<file path="src/rtl/input_debounce_if.sv">
`default_nettype none
// ============================================================================
// Module      : input_debounce_if
// Description : Signal bundle between raw input pads / downstream logic cells
//               and the input_debounce block.
//                 din     : raw asynchronous inputs (pad side drives)
//                 dout    : debounced, clk-synchronous levels
//                 changed : 1-cycle pulse, some dout bit updated
//                 rise    : per-channel 0->1 pulse (INPUT_DEBOUNCE_EDGES_EN)
//                 fall    : per-channel 1->0 pulse (INPUT_DEBOUNCE_EDGES_EN)
//               master : environment side (drives din, observes outputs)
//               slave  : debouncer side (samples din, drives outputs)
//               Optional build macro: INPUT_DEBOUNCE_EDGES_EN adds rise/fall.
// Revision    : 1.0 - initial release
// ============================================================================
interface input_debounce_if #(
  parameter int WIDTH = 2
);

  logic [WIDTH-1:0] din;
  logic [WIDTH-1:0] dout;
  logic             changed;

`ifdef INPUT_DEBOUNCE_EDGES_EN
  logic [WIDTH-1:0] rise;
  logic [WIDTH-1:0] fall;

  modport master (
    output din,
    input  dout,
    input  changed,
    input  rise,
    input  fall
  );

  modport slave (
    input  din,
    output dout,
    output changed,
    output rise,
    output fall
  );
`else
  modport master (
    output din,
    input  dout,
    input  changed
  );

  modport slave (
    input  din,
    output dout,
    output changed
  );
`endif

endinterface
`default_nettype wire

</file>
<file path="src/rtl/input_debounce.sv">
`default_nettype none
// ============================================================================
// Module      : input_debounce
// Description : Per-channel 2-flop synchroniser plus stability counter for
//               slow external inputs. A channel's output takes a new level
//               only after the synchronised input has disagreed with the
//               current output for STABLE_CYCLES consecutive clocks.
// Ports       : clk  - system clock (only clock)
//               rst  - synchronous, active-high reset
//               bus  - input_debounce_if.slave
//                      din (in), dout/changed (out), rise/fall (out, opt.)
// Parameters  : WIDTH         channels, 1..8
//               CNT_BITS      stability counter width
//               STABLE_CYCLES stable clocks to accept a level,
//                             1 .. 2**CNT_BITS-1
// Build macro : INPUT_DEBOUNCE_EDGES_EN - adds registered rise/fall pulses.
// Revision    : 1.0 - initial release
// ============================================================================
module input_debounce #(
  parameter int WIDTH         = 2,
  parameter int CNT_BITS      = 16,
  parameter int STABLE_CYCLES = 50000
) (
  input  logic               clk,
  input  logic               rst,
  input_debounce_if.slave    bus
);

  // --------------------------------------------------------------------------
  // Elaboration-time parameter checks
  // --------------------------------------------------------------------------
  if (WIDTH < 1 || WIDTH > 8) begin : g_bad_width
    $error("input_debounce: WIDTH must be in 1..8");
  end

  if (STABLE_CYCLES < 1 || STABLE_CYCLES > (2**CNT_BITS) - 1) begin : g_bad_stable
    $error("input_debounce: STABLE_CYCLES must be in 1..2**CNT_BITS-1");
  end

  // Terminal count: the cycle on which the counter reads this value while
  // still mismatched is the STABLE_CYCLES-th consecutive mismatch.
  localparam logic [CNT_BITS-1:0] c_last_cnt = CNT_BITS'(STABLE_CYCLES - 1);

  // --------------------------------------------------------------------------
  // Synchroniser
  // --------------------------------------------------------------------------
  logic [WIDTH-1:0] r_sync1;
  logic [WIDTH-1:0] r_sync2;

  always_ff @(posedge clk) begin
    if (rst) begin
      r_sync1 <= '0;
      r_sync2 <= '0;
    end else begin
      r_sync1 <= bus.din;
      r_sync2 <= r_sync1;
    end
  end

  // --------------------------------------------------------------------------
  // Per-channel stability counters
  // --------------------------------------------------------------------------
  logic [WIDTH-1:0] r_dout;
  logic [WIDTH-1:0] w_mismatch;
  logic [WIDTH-1:0] w_update;

  for (genvar gi = 0; gi < WIDTH; gi++) begin : g_ch
    logic [CNT_BITS-1:0] r_cnt;

    assign w_mismatch[gi] = r_sync2[gi] ^ r_dout[gi];
    assign w_update[gi]   = w_mismatch[gi] && (r_cnt == c_last_cnt);

    // Any agreement between sync2 and dout discards the partial count, so a
    // glitch shorter than the threshold leaves no residue. The counter also
    // clears on acceptance, hence it never wraps.
    always_ff @(posedge clk) begin
      if (rst) begin
        r_cnt <= '0;
      end else if (!w_mismatch[gi] || w_update[gi]) begin
        r_cnt <= '0;
      end else begin
        r_cnt <= r_cnt + 1'b1;
      end
    end
  end

  // --------------------------------------------------------------------------
  // Output registers
  // --------------------------------------------------------------------------
  // An update always means dout takes the opposite level, so toggling the
  // updated bits is equivalent to loading sync2 into them.
  logic r_changed;

  always_ff @(posedge clk) begin
    if (rst) begin
      r_dout    <= '0;
      r_changed <= 1'b0;
    end else begin
      r_dout    <= r_dout ^ w_update;
      r_changed <= |w_update;
    end
  end

  assign bus.dout    = r_dout;
  assign bus.changed = r_changed;

`ifdef INPUT_DEBOUNCE_EDGES_EN
  // Direction of an update is the newly accepted level, i.e. sync2 at the
  // accepting edge; the masks are disjoint so rise and fall never coincide.
  logic [WIDTH-1:0] r_rise;
  logic [WIDTH-1:0] r_fall;

  always_ff @(posedge clk) begin
    if (rst) begin
      r_rise <= '0;
      r_fall <= '0;
    end else begin
      r_rise <= w_update &  r_sync2;
      r_fall <= w_update & ~r_sync2;
    end
  end

  assign bus.rise = r_rise;
  assign bus.fall = r_fall;
`endif

endmodule
`default_nettype wire

</file>
<file path="src/flat_wrapper.sv">
// flat-port wrapper written by rule: the top's interface ports become plain ports
module input_debounce_flat 
#(
  parameter int WIDTH         = 2,
  parameter int CNT_BITS      = 16,
  parameter int STABLE_CYCLES = 50000
)
  (clk, rst, bus_din, bus_dout, bus_changed);
  input_debounce_if #(.WIDTH(WIDTH)) bus_i ();
  input  logic clk;
  input  logic rst;
  input wire logic [$bits(bus_i.din)-1:0] bus_din;
  output wire logic [$bits(bus_i.dout)-1:0] bus_dout;
  output wire logic [$bits(bus_i.changed)-1:0] bus_changed;
  assign bus_i.din = bus_din;
  assign bus_dout = bus_i.dout;
  assign bus_changed = bus_i.changed;
  input_debounce #(.WIDTH(WIDTH), .CNT_BITS(CNT_BITS), .STABLE_CYCLES(STABLE_CYCLES)) u_core (.clk(clk), .rst(rst), .bus(bus_i));
endmodule
</file>
<file path="config.mk">
export PLATFORM = ihp-sg13g2
export DESIGN_NAME = input_debounce_flat
export DESIGN_NICKNAME = d
export VERILOG_FILES = /design/src/rtl/input_debounce_if.sv /design/src/rtl/input_debounce.sv /design/src/flat_wrapper.sv
export SDC_FILE = /design/constraint.sdc
export NUM_CORES = 1
export LEC_CHECK = 0
export ABC_CLOCK_PERIOD_IN_PS = 1500
export BUFFER_PORTS_ARGS = -buffer_cell sg13g2_buf_2
export CAP_MARGIN = 25
export CORE_MARGIN = 20
export CORE_UTILIZATION = 61
export CTS_BUF_LIST = sg13g2_buf_2 sg13g2_buf_4 sg13g2_buf_8
export CTS_CLUSTER_SIZE = 4
export DETAILED_ROUTE_END_ITERATION = 6
export GPL_TIMING_DRIVEN = 0
export PLACE_DENSITY_LB_ADDON = 0.3
export SLEW_MARGIN = 20
export SYNTH_ARGS = -nofsm -noshare
export SYNTH_HDL_FRONTEND = slang
export SYNTH_SLANG_ARGS = --single-unit
</file>
<file path="constraint.sdc">
create_clock -name clk -period 1.5 [get_ports clk]
set_input_delay 0.225 -clock clk [delete_from_list [all_inputs] [get_ports clk]]
set_output_delay 0.225 -clock clk [all_outputs]
set_load 0.05 [all_outputs]
</file>
==> results of run 1 <==
## kinds of logic after synthesis
| group | after synthesis |
|---|---|
| XOR/XNOR | 32 |
| buffers and inverters | 16 |
| flip-flops | 39 |
| AO/OA/AOI/OAI | 7 |
| other | 1 |
| AND/OR/NAND/NOR | 96 |
## area by class of cell
type,instances,area share [%]
Tie cell,39,7.146
Clock inverter,1,0.1374
Buffer,6,1.787
Multi-Input combinational cell,135,35.18
Inverter,10,1.374
Sequential cell,39,48.24
Clock buffer,9,3.298
Timing Repair Buffer,14,2.840
## where the power goes
group          total, mW  switching, mW  internal (mW)
clock network      0.432          0.210          0.221
logic             0.0289         0.0197        0.00924
registers           1.41        0.00239           1.41
total               1.87          0.232           1.64
## timing repair
item                       in CTS  in global routing
setup endpoints to repair       0                 15
setup buffers                   0                  4
hold buffers                    0                  0
gates resized for setup         0                  2
## layer usage
metal   part of all wire [%]  global-route usage (%)
Metal2                    61                   14.73
Metal3                    36                   6.821
Metal4                   2.8                       0
Metal5                     0                       0
## worst paths after layout
check	slack, ns	from	to
setup / recovery	0.16	u_core.g_ch[0].r_cnt[0]$_SDFF_PP0_	u_core.g_ch[0].r_cnt[4]$_SDFF_PP0_
hold / removal	0.14	rst	u_core.bus.dout[1]$_SDFF_PP0_
setup reg to reg	0.16	u_core.g_ch[0].r_cnt[0]$_SDFF_PP0_	u_core.g_ch[0].r_cnt[4]$_SDFF_PP0_
hold reg to reg	0.26	u_core.r_sync1[0]$_SDFF_PP0_	u_core.r_sync2[0]$_SDFF_PP0_
## cells in the final DEF, fill, tap and decap left out, types with 10 or more instances in the layout
| master | instances |
|---|---|
| dfrbpq_1 | 39 |
| inv_1 | 11 |
| xnor2_1 | 27 |
| tiehi | 39 |
| buf_4 | 10 |
| nor2_1 | 39 |
| buf_1 | 10 |
## state kept, by name (all words and copies together) (netlist names)
register,cells
u_core.g_ch.r_cnt,32
u_core.bus.changed,1
u_core.bus.dout,2
u_core.r_sync2,2
u_core.r_sync1,2
==> run_results.csv, run 1 <==
group,metric,value,unit
worst_hold_path,hold_depth,2,
final_layout,antennaDiodeCount,0,
placed_design,dp_cells,239,
clock_tree,h-tree-depth,3,
placed_design,routabilityCongestion,0.4531,
grt,grt_overflow_total,0,
sta,drv_fanout,0,
sta,finalSetupViolations,0,
grt,grt_use_total,5.135,%
floorplan,die_w,114.9,um
routing,drc,0,
clock_tree,clock_latency,0.22,ns
clock_tree,cts_buffer_depth,2,
sta,hold_viol,0,
clock_tree,clkTransAtPathRegs,0.04,ns
final_layout,fin_area,3961,sq um
synth,yosysUniqueCellTypes,24,
setup_path,path_cells,"nand4_1 > or4_1 > o21ai_1 > buf_2 > buf_8 > buf_2 > nor2_1",
sta,hold_ws,0.1416,ns
placed_design,io_buffer_count,5,
sta,fin_skew,0.003276,ns
clock_tree,cts_tree,"built",
placed_design,dp_slack,0.08236,ns
sta,rsz0062_at_grt,"false",
grt,grt_pass1_wl,7.365,mm
setup_path,worst-path-buf-inv,3,
synth,avgSynthCellArea,17.94,sq um
setup_path,path_class,"register to register",
floorplan,coreArea,5343,sq um
sta,finalSetupTns,0,ns
synth,ys_seq_area_share,55.77,%
sta,final.setup.worst_slack,0.1571,ns
routing,metal2_length,2.685,mm
final_layout,drive_above_1_share,8.300,%
routing,routed_wirelength,4.399,mm
placed_design,placed_area,3783,sq um
routing,ant_nets,0,
routing,avgRoutedWirePerCell,17.39,um
floorplan,rows,19,
routing,wl_metal3,1.590,mm
synth,synth.area.top_cells,"dfrbpq_1, xnor2_1, nor2_1",
run,max_cap_violations,0,
synth,synthSimpleGateAreaFrac,24.74,%
final_layout,multi_input_area,1393,sq um
clock_tree,clkSinkCount,39,
sta,worstMarginPinSlew,0.2549,ns
synth,synth_area_leader_cell,"dfrbpq_1",
routing,viasPerCell,5.221,
setup_path,cp.required,1.60,ns
power,power,1.874,mW
final_layout,final_cells,253,
floorplan,boundaryPins,7,
setup_path,arrival,1.44,ns
routing,num_vias,1321,
synth,synth_xor_area_share,13.56,%
outcome,status,"finished clean",
sta,drv_slew,0,
synth,syn_inst,191,
synth,synth_comb_area_leader,"simple AND/OR/NAND/NOR gates",
sta,relSlewSlack,89.84,%
floorplan,nWellTaps,0,
synth,synth_compound_area_share,2.066,%
setup_path,end_kind,"register",
sta,period_minus_slack,1.343,ns
setup_path,worst-path-stages,7,
synth,yosysTopAreaCellShare,55.77,%
synth,ys_ff_latch,39,
synth,yosys_warnings,1,
power,p_leak,100.4,nW
final_layout,final_core_util,74.13,%
synth,synth_common_cells,"dfrbpq_1, nor2_1, xnor2_1",
power,peakVddDrop,2.893,mV
routing,initialDrtViolationCount,67,
synth,synthesis.area,3426,sq um
clock_tree,clk_root_buffer_cell,"buf_4",
final_layout,final_nets,258,
setup_path,critPathMaxStageDelay,0.27,ns
setup_path,crit_slowest_cell,"or4_1",
setup_path,cp_common_cell,"buf_2",
grt,grt_pass1_vias,1317,
floorplan,start_util,64.11,%
grt,grt_antenna_before_repair,0,
final_layout,n_fill_cell,247,
setup_path,critical_path.top_delay_family,"simple AND/OR/NAND/NOR gates",
synth,synthFlopType,"dfrbpq_1",
final_layout,regArea,1911,sq um
clock_tree,cts-buffers-inserted,9,
sta,post-route-period-util,89.53,%
setup_path,worstPathMaxFanout,8,
setup_path,crit_path_start_kind,"register",
floorplan,die-height,114.9,um
routing,detail_route.first_pass.iterations,4,
grt,grt_start_max_net_pins,9,
worst_hold_path,min_path_type,"input port to register",
power,p_per_area,473.1,nW/um^2
sta,fmax,744.6,MHz
synth,synthMuxAreaShare,0,%
final_layout,flow.area_growth_from_synthesis,15.63,%
floorplan,die_area,13210,sq um
setup_path,rr_worst_depth,7,
routing,wl_metal4,123,um
placed_design,place_hpwl,3.311,mm
No activity file was read; power rests on OpenSTA's default activity.
==> run 2: changes to the inputs <==
--- a/config.mk
+++ b/config.mk
@@ -8,7 +8,6 @@
 export ABC_CLOCK_PERIOD_IN_PS = 1500
 export BUFFER_PORTS_ARGS = -buffer_cell sg13g2_buf_2
 export CAP_MARGIN = 25
-export CORE_MARGIN = 20
 export CORE_UTILIZATION = 61
 export CTS_BUF_LIST = sg13g2_buf_2 sg13g2_buf_4 sg13g2_buf_8
 export CTS_CLUSTER_SIZE = 4
==> run_results.csv, run 2 (synthesis results as in run 1) <==
group,metric,value,unit
sta,worstMarginPinSlew,0.3656,ns
final_layout,antennaDiodeCount,0,
placed_design,dp_slack,0.08920,ns
placed_design,io_buffer_count,5,
worst_hold_path,min_path_type,"input port to register",
setup_path,critical_path.top_delay_family,"simple AND/OR/NAND/NOR gates",
sta,final.setup.worst_slack,0.1353,ns
grt,grt_antenna_before_repair,0,
floorplan,boundaryPins,7,
setup_path,cp.required,1.59,ns
final_layout,multi_input_area,1383,sq um
setup_path,path_class,"register to register",
placed_design,place_hpwl,3.172,mm
clock_tree,clkSinkCount,39,
sta,drv_fanout,0,
clock_tree,cts-buffers-inserted,9,
final_layout,layout_common_cells,"nor2_1, dfrbpq_1, tiehi, xnor2_1",
clock_tree,cts_tree,"built",
sta,finalSetupTns,0,ns
grt,grt_overflow_total,0,
routing,detail_route.first_pass.iterations,4,
grt,grt_use_total,5.397,%
sta,hold_viol,0,
floorplan,nWellTaps,0,
floorplan,die_area,12090,sq um
grt,grt_start_max_net_pins,9,
outcome,status,"finished clean",
sta,period_minus_slack,1.365,ns
power,p_per_area,476.6,nW/um^2
floorplan,die-height,109.9,um
floorplan,coreArea,5343,sq um
routing,ant_nets,0,
power,p_sw_share,12.61,%
clock_tree,h-tree-depth,3,
run,max_cap_violations,0,
routing,num_vias,1299,
floorplan,rows,19,
final_layout,drive_above_1_share,7.968,%
setup_path,worst-path-buf-inv,2,
power,combPwrFrac,1.5,%
clock_tree,cts_buffer_depth,2,
setup_path,crit_slowest_cell,"nor4_1",
setup_path,critPathMaxStageDelay,0.33,ns
floorplan,die_w,109.9,um
setup_path,arrival,1.46,ns
sta,fin_skew,0.002172,ns
final_layout,top_register,"u_core.g_ch.r_cnt",
sta,drv_slew,0,
power,intPower,1.641,mW
clock_tree,clock_latency,0.21,ns
power,peakVddDrop,3.901,mV
setup_path,crit_path_start_kind,"register",
routing,avgRoutedWirePerCell,16.64,um
grt,grt_pass1_wl,7.243,mm
routing,viasPerCell,5.175,
final_layout,flow.area_growth_from_synthesis,15.04,%
routing,routed_wirelength,4.177,mm
setup_path,end_kind,"register",
final_layout,largest_reg_flops,32,
placed_design,routabilityCongestion,0.4355,
setup_path,worstPathMaxFanout,8,
final_layout,final_nets,256,
power,p_sw,0.2369,mW
power,p_leak,103.8,nW
setup_path,path_cells,"or2_1 > nor4_1 > a21o_1 > buf_4 > buf_1 > nor2_1",
final_layout,regArea,1911,sq um
clock_tree,clkTransAtPathRegs,0.04,ns
grt,grt_pass1_vias,1311,
sta,post-route-period-util,90.98,%
routing,initialDrtViolationCount,60,
sta,finalSetupViolations,0,
sta,rsz0062_at_grt,"false",
final_layout,n_fill_cell,232,
sta,fmax,732.8,MHz
clock_tree,clk_root_buffer_cell,"buf_4",
power,p_clk_share,23.2,%
sta,relSlewSlack,85.42,%
routing,drc,0,
floorplan,start_util,64.11,%
power,power_frac_seq,75.2,%
clock_tree,cts-resized-gates,0,
==> run 2: cell types whose count changed in the layout (fill, tap and decap cells not counted) <==
cell    change
buf_2       -1
nor4_1      +1
nor4_2      -1
buf_1       -2
buf_4       +1
==> run 2: power by group through the flow <==
stage	registers (mW)	clock network (mW)	logic [mW]
2_1_floorplan	1.43	0	0.0218
3_3_place_gp	1.43	0	0.0256
3_5_place_dp	1.43	0	0.0270
4_1_cts	1.41	0.452	0.0271
5_1_grt	1.41	0.490	0.0333
6_report	1.41	0.436	0.0290
==> run 2: layer usage <==
| metal | vias up | track usage (%) | routed length [um] |
|---|---|---|---|
| Metal5 | - | 0 | 0 |
| Metal2 | 541 | 15.27 | 2508 |
| Metal4 | 0 | 0 | 50 |
| Metal3 | 14 | 7.396 | 1617 |
| Metal1 | 744 | - | - |
==> run 2: final timing paths <==
path                                        from  slack [ns]                            endpoint  depth (start not counted)
max          u_core.g_ch[1].r_cnt[12]$_SDFF_PP0_        0.14  u_core.g_ch[1].r_cnt[6]$_SDFF_PP0_                          6
min                                          rst        0.14       u_core.bus.dout[1]$_SDFF_PP0_                          2
max reg2reg  u_core.g_ch[1].r_cnt[12]$_SDFF_PP0_        0.14  u_core.g_ch[1].r_cnt[6]$_SDFF_PP0_                          6
min reg2reg         u_core.r_sync1[1]$_SDFF_PP0_        0.26        u_core.r_sync2[1]$_SDFF_PP0_                          1
==> run 2: worst register-to-register path, stage by stage, from the launching register on <==
cell,delay (ns)
dfrbpq_1,0.22
or2_1,0.12
nor4_1,0.33
a21o_1,0.22
buf_4,0.11
buf_1,0.17
nor2_1,0.08
==> run 2: stage by stage <==
stage	cell area (sq um)	total power [mW]	instances	util (%)	hold slack (ns)
after floorplan	3701	1.451	229	-	0.2464
after global placement	3747	1.455	234	70.12	0.2483
after detailed placement	3783	1.457	239	70.80	0.2508
after CTS	3919	1.891	249	73.34	0.1318
after global routing	3941	1.935	251	73.75	0.1325
final	3941	1.878	251	73.75	0.1390
==> run 2: repair_timing <==
action | CTS | global route
hold buffers | 0 | 0
setup buffers | 0 | 2
setup endpoints to repair | 0 | 16
==> run 2: cell type report <==
| type | count | area share (%) |
|---|---|---|
| multi-input combinational | 135 | 35.08 |
| sequential | 39 | 48.48 |
| clock buffer | 9 | 3.315 |
| inverter | 10 | 1.381 |
| buffer | 6 | 1.796 |
| tie | 39 | 7.182 |
| timing repair buffer | 12 | 2.624 |
| clock inverter | 1 | 0.1381 |
==> run 3: changes to the inputs <==
--- a/config.mk
+++ b/config.mk
@@ -14,6 +14,7 @@
 export DETAILED_ROUTE_END_ITERATION = 6
 export GPL_TIMING_DRIVEN = 0
 export PLACE_DENSITY_LB_ADDON = 0.3
+export REMOVE_ABC_BUFFERS = 1
 export SLEW_MARGIN = 20
 export SYNTH_ARGS = -nofsm -noshare
 export SYNTH_HDL_FRONTEND = slang
==> run_results.csv, run 3 (synthesis results as in run 1) <==
group,metric,value,unit
clock_tree,cts_buffer_depth,2,
floorplan,die_area,12090,sq um
routing,drc,0,
sta,relSlewSlack,86.36,%
power,peakVddDrop,2.046,mV
setup_path,critical_path.top_delay_family,"buffers and inverters",
sta,fmax,729.8,MHz
setup_path,path_cells,"nand4_1 > buf_1 > or4_1 > o21ai_1 > buf_2 > buf_2 > nor2_1",
setup_path,r2r_slack,0.13,ns
grt,grt_pass1_vias,1383,
routing,avgRoutedWirePerCell,18.08,um
floorplan,coreArea,5343,sq um
final_layout,antennaDiodeCount,0,
final_layout,layout_common_cells,"nor2_1, dfrbpq_1, tiehi, xnor2_1, inv_1",
final_layout,final_cells,249,
clock_tree,clkTransAtPathRegs,0.04,ns
sta,rsz0062_at_grt,"false",
power,p_sw_share,13.14,%
setup_path,arrival,1.48,ns
setup_path,cp_common_cell,"buf_2",
power,p_leak,101.2,nW
setup_path,rr_worst_depth,7,
grt,grt_antenna_before_repair,0,
grt,grt_use_total,5.986,%
sta,drv_fanout,0,
clock_tree,cts_tree,"built",
power,power_frac_seq,74.8,%
setup_path,crit_path_end,"u_core.g_ch[0].r_cnt[11]$_SDFF_PP0_",
final_layout,n_fill_cell,253,
setup_path,r2r_end,"u_core.g_ch[0].r_cnt[11]$_SDFF_PP0_",
sta,fin_skew,0.004012,ns
grt,grt_pass1_wl,7.948,mm
grt,grt_overflow_total,0,
final_layout,regArea,1911,sq um
worst_hold_path,min_path_type,"input port to register",
setup_path,setup.worst_path.start,"u_core.g_ch[0].r_cnt[0]$_SDFF_PP0_",
clock_tree,clkSinkCount,39,
final_layout,largest_reg_flops,32,
placed_design,dp_cells,238,
placed_design,place_hpwl,3.393,mm
sta,hold_viol,0,
sta,post-route-period-util,91.35,%
clock_tree,clock_latency,0.23,ns
clock_tree,cts-buffers-inserted,9,
power,intPower,1.640,mW
floorplan,start_util,64.11,%
routing,viasPerCell,5.406,
clock_tree,clk_root_buffer_cell,"buf_4",
power,p_sw,0.2481,mW
final_layout,drive_above_1_share,7.229,%
floorplan,rows,19,
final_layout,top_register,"u_core.g_ch.r_cnt",
sta,worstMarginPinSlew,0.3419,ns
routing,detail_route.first_pass.iterations,4,
grt,grt_start_max_net_pins,9,
routing,ant_nets,0,
sta,period_minus_slack,1.370,ns
setup_path,end_kind,"register",
placed_design,placed_area,3750,sq um
final_layout,flow.area_growth_from_synthesis,13.77,%
floorplan,boundaryPins,7,
run,max_cap_violations,0,
setup_path,critPathMaxStageDelay,0.24,ns
outcome,status,"finished clean",
setup_path,r2r-start,"u_core.g_ch[0].r_cnt[0]$_SDFF_PP0_",
floorplan,die-height,109.9,um
power,combPwrFrac,1.5,%
clock_tree,cts_hold_buffers,0,
power,p_per_area,484.4,nW/um^2
floorplan,die_w,109.9,um
sta,finalSetupViolations,0,
routing,num_vias,1346,
setup_path,crit_slowest_cell,"dfrbpq_1",
placed_design,routabilityCongestion,0.4355,
worst_hold_path,worstHoldStart,"bus_din[1]",
clock_tree,h-tree-depth,3,
setup_path,path_class,"register to register",
routing,initialDrtViolationCount,73,
floorplan,nWellTaps,0,
setup_path,crit_path_start_kind,"register",
setup_path,worst-path-stages,7,
setup_path,cp.required,1.61,ns
final_layout,final_nets,254,
routing,routed_wirelength,4.501,mm
placed_design,io_buffer_count,6,
sta,drv_slew,0,
power,p_clk_share,23.7,%
final_layout,multi_input_area,1383,sq um
final_layout,fin_area,3897,sq um
setup_path,worst-path-buf-inv,3,
setup_path,worstPathMaxFanout,8,
-- run 3: changes by cell type in the layout (fill, tap and decap cells not counted), sizes merged --
cell and delta:
buf -2
-- run 3: metrics by stage --
stage | hold WS (ns) | power [mW] | setup slack, ns | TNS [ns] | util, %
6_report | 0.1499 | 1.888 | 0.1297 | 0 | 72.94
5_1_grt | 0.1223 | 1.950 | 0.01436 | 0 | 72.94
4_1_cts | 0.1398 | 1.901 | 0.08260 | 0 | 72.90
3_5_place_dp | 0.2541 | 1.455 | -0.06381 | -0.4382 | 70.19
3_3_place_gp | 0.2485 | 1.453 | -0.4701 | -9.008 | 68.96
2_1_floorplan | 0.2432 | 1.447 | -0.06093 | -0.9505 | -
-- run 3: layer usage --
| layer | track usage (%) | routed length (um) | share of wire (%) |
|---|---|---|---|
| Metal3 | 7.604 | 1575 | 35 |
| Metal4 | 0.07994 | 170 | 3.8 |
| Metal5 | 0 | 0 | 0 |
| Metal2 | 17.67 | 2754 | 61 |
-- run 3: power by group through the flow --
| stage | combinational [mW] | sequential (mW) | clock [mW] |
|---|---|---|---|
| CTS | 0.0262 | 1.41 | 0.463 |
| detailed placement | 0.0257 | 1.43 | 0 |
| floorplan | 0.0176 | 1.43 | 0 |
| global placement | 0.0232 | 1.43 | 0 |
| finish | 0.0282 | 1.41 | 0.447 |
| global route | 0.0330 | 1.41 | 0.507 |
-- run 3: layout make-up --
type                       count  area share [%]
clock buffer                   9           3.352
inverter                      10           1.397
multi-input combinational    135           35.47
tie                           39           7.263
sequential                    39           49.02
clock inverter                 1          0.1397
timing repair buffer          16           3.352
-- run 3: worst min path at each step --
stage / end / slack (ns) / depth (start not counted)
2_1_floorplan: u_core.r_sync2[0]$_SDFF_PP0_ / 0.24 / 1
3_3_place_gp: u_core.r_sync2[1]$_SDFF_PP0_ / 0.25 / 1
3_5_place_dp: u_core.r_sync2[0]$_SDFF_PP0_ / 0.25 / 1
4_1_cts: u_core.r_sync1[1]$_SDFF_PP0_ / 0.14 / 2
5_1_grt: u_core.r_sync1[1]$_SDFF_PP0_ / 0.12 / 2
6_report: u_core.r_sync1[1]$_SDFF_PP0_ / 0.15 / 2
-- run 3: repair_timing --
action                                  in CTS  in global routing
resized for setup                            1                  1
pin swaps                                    1                  0
setup buffers                                1                  0
endpoints found under the hold margin        0                  0
endpoints found under the setup margin       8                  8
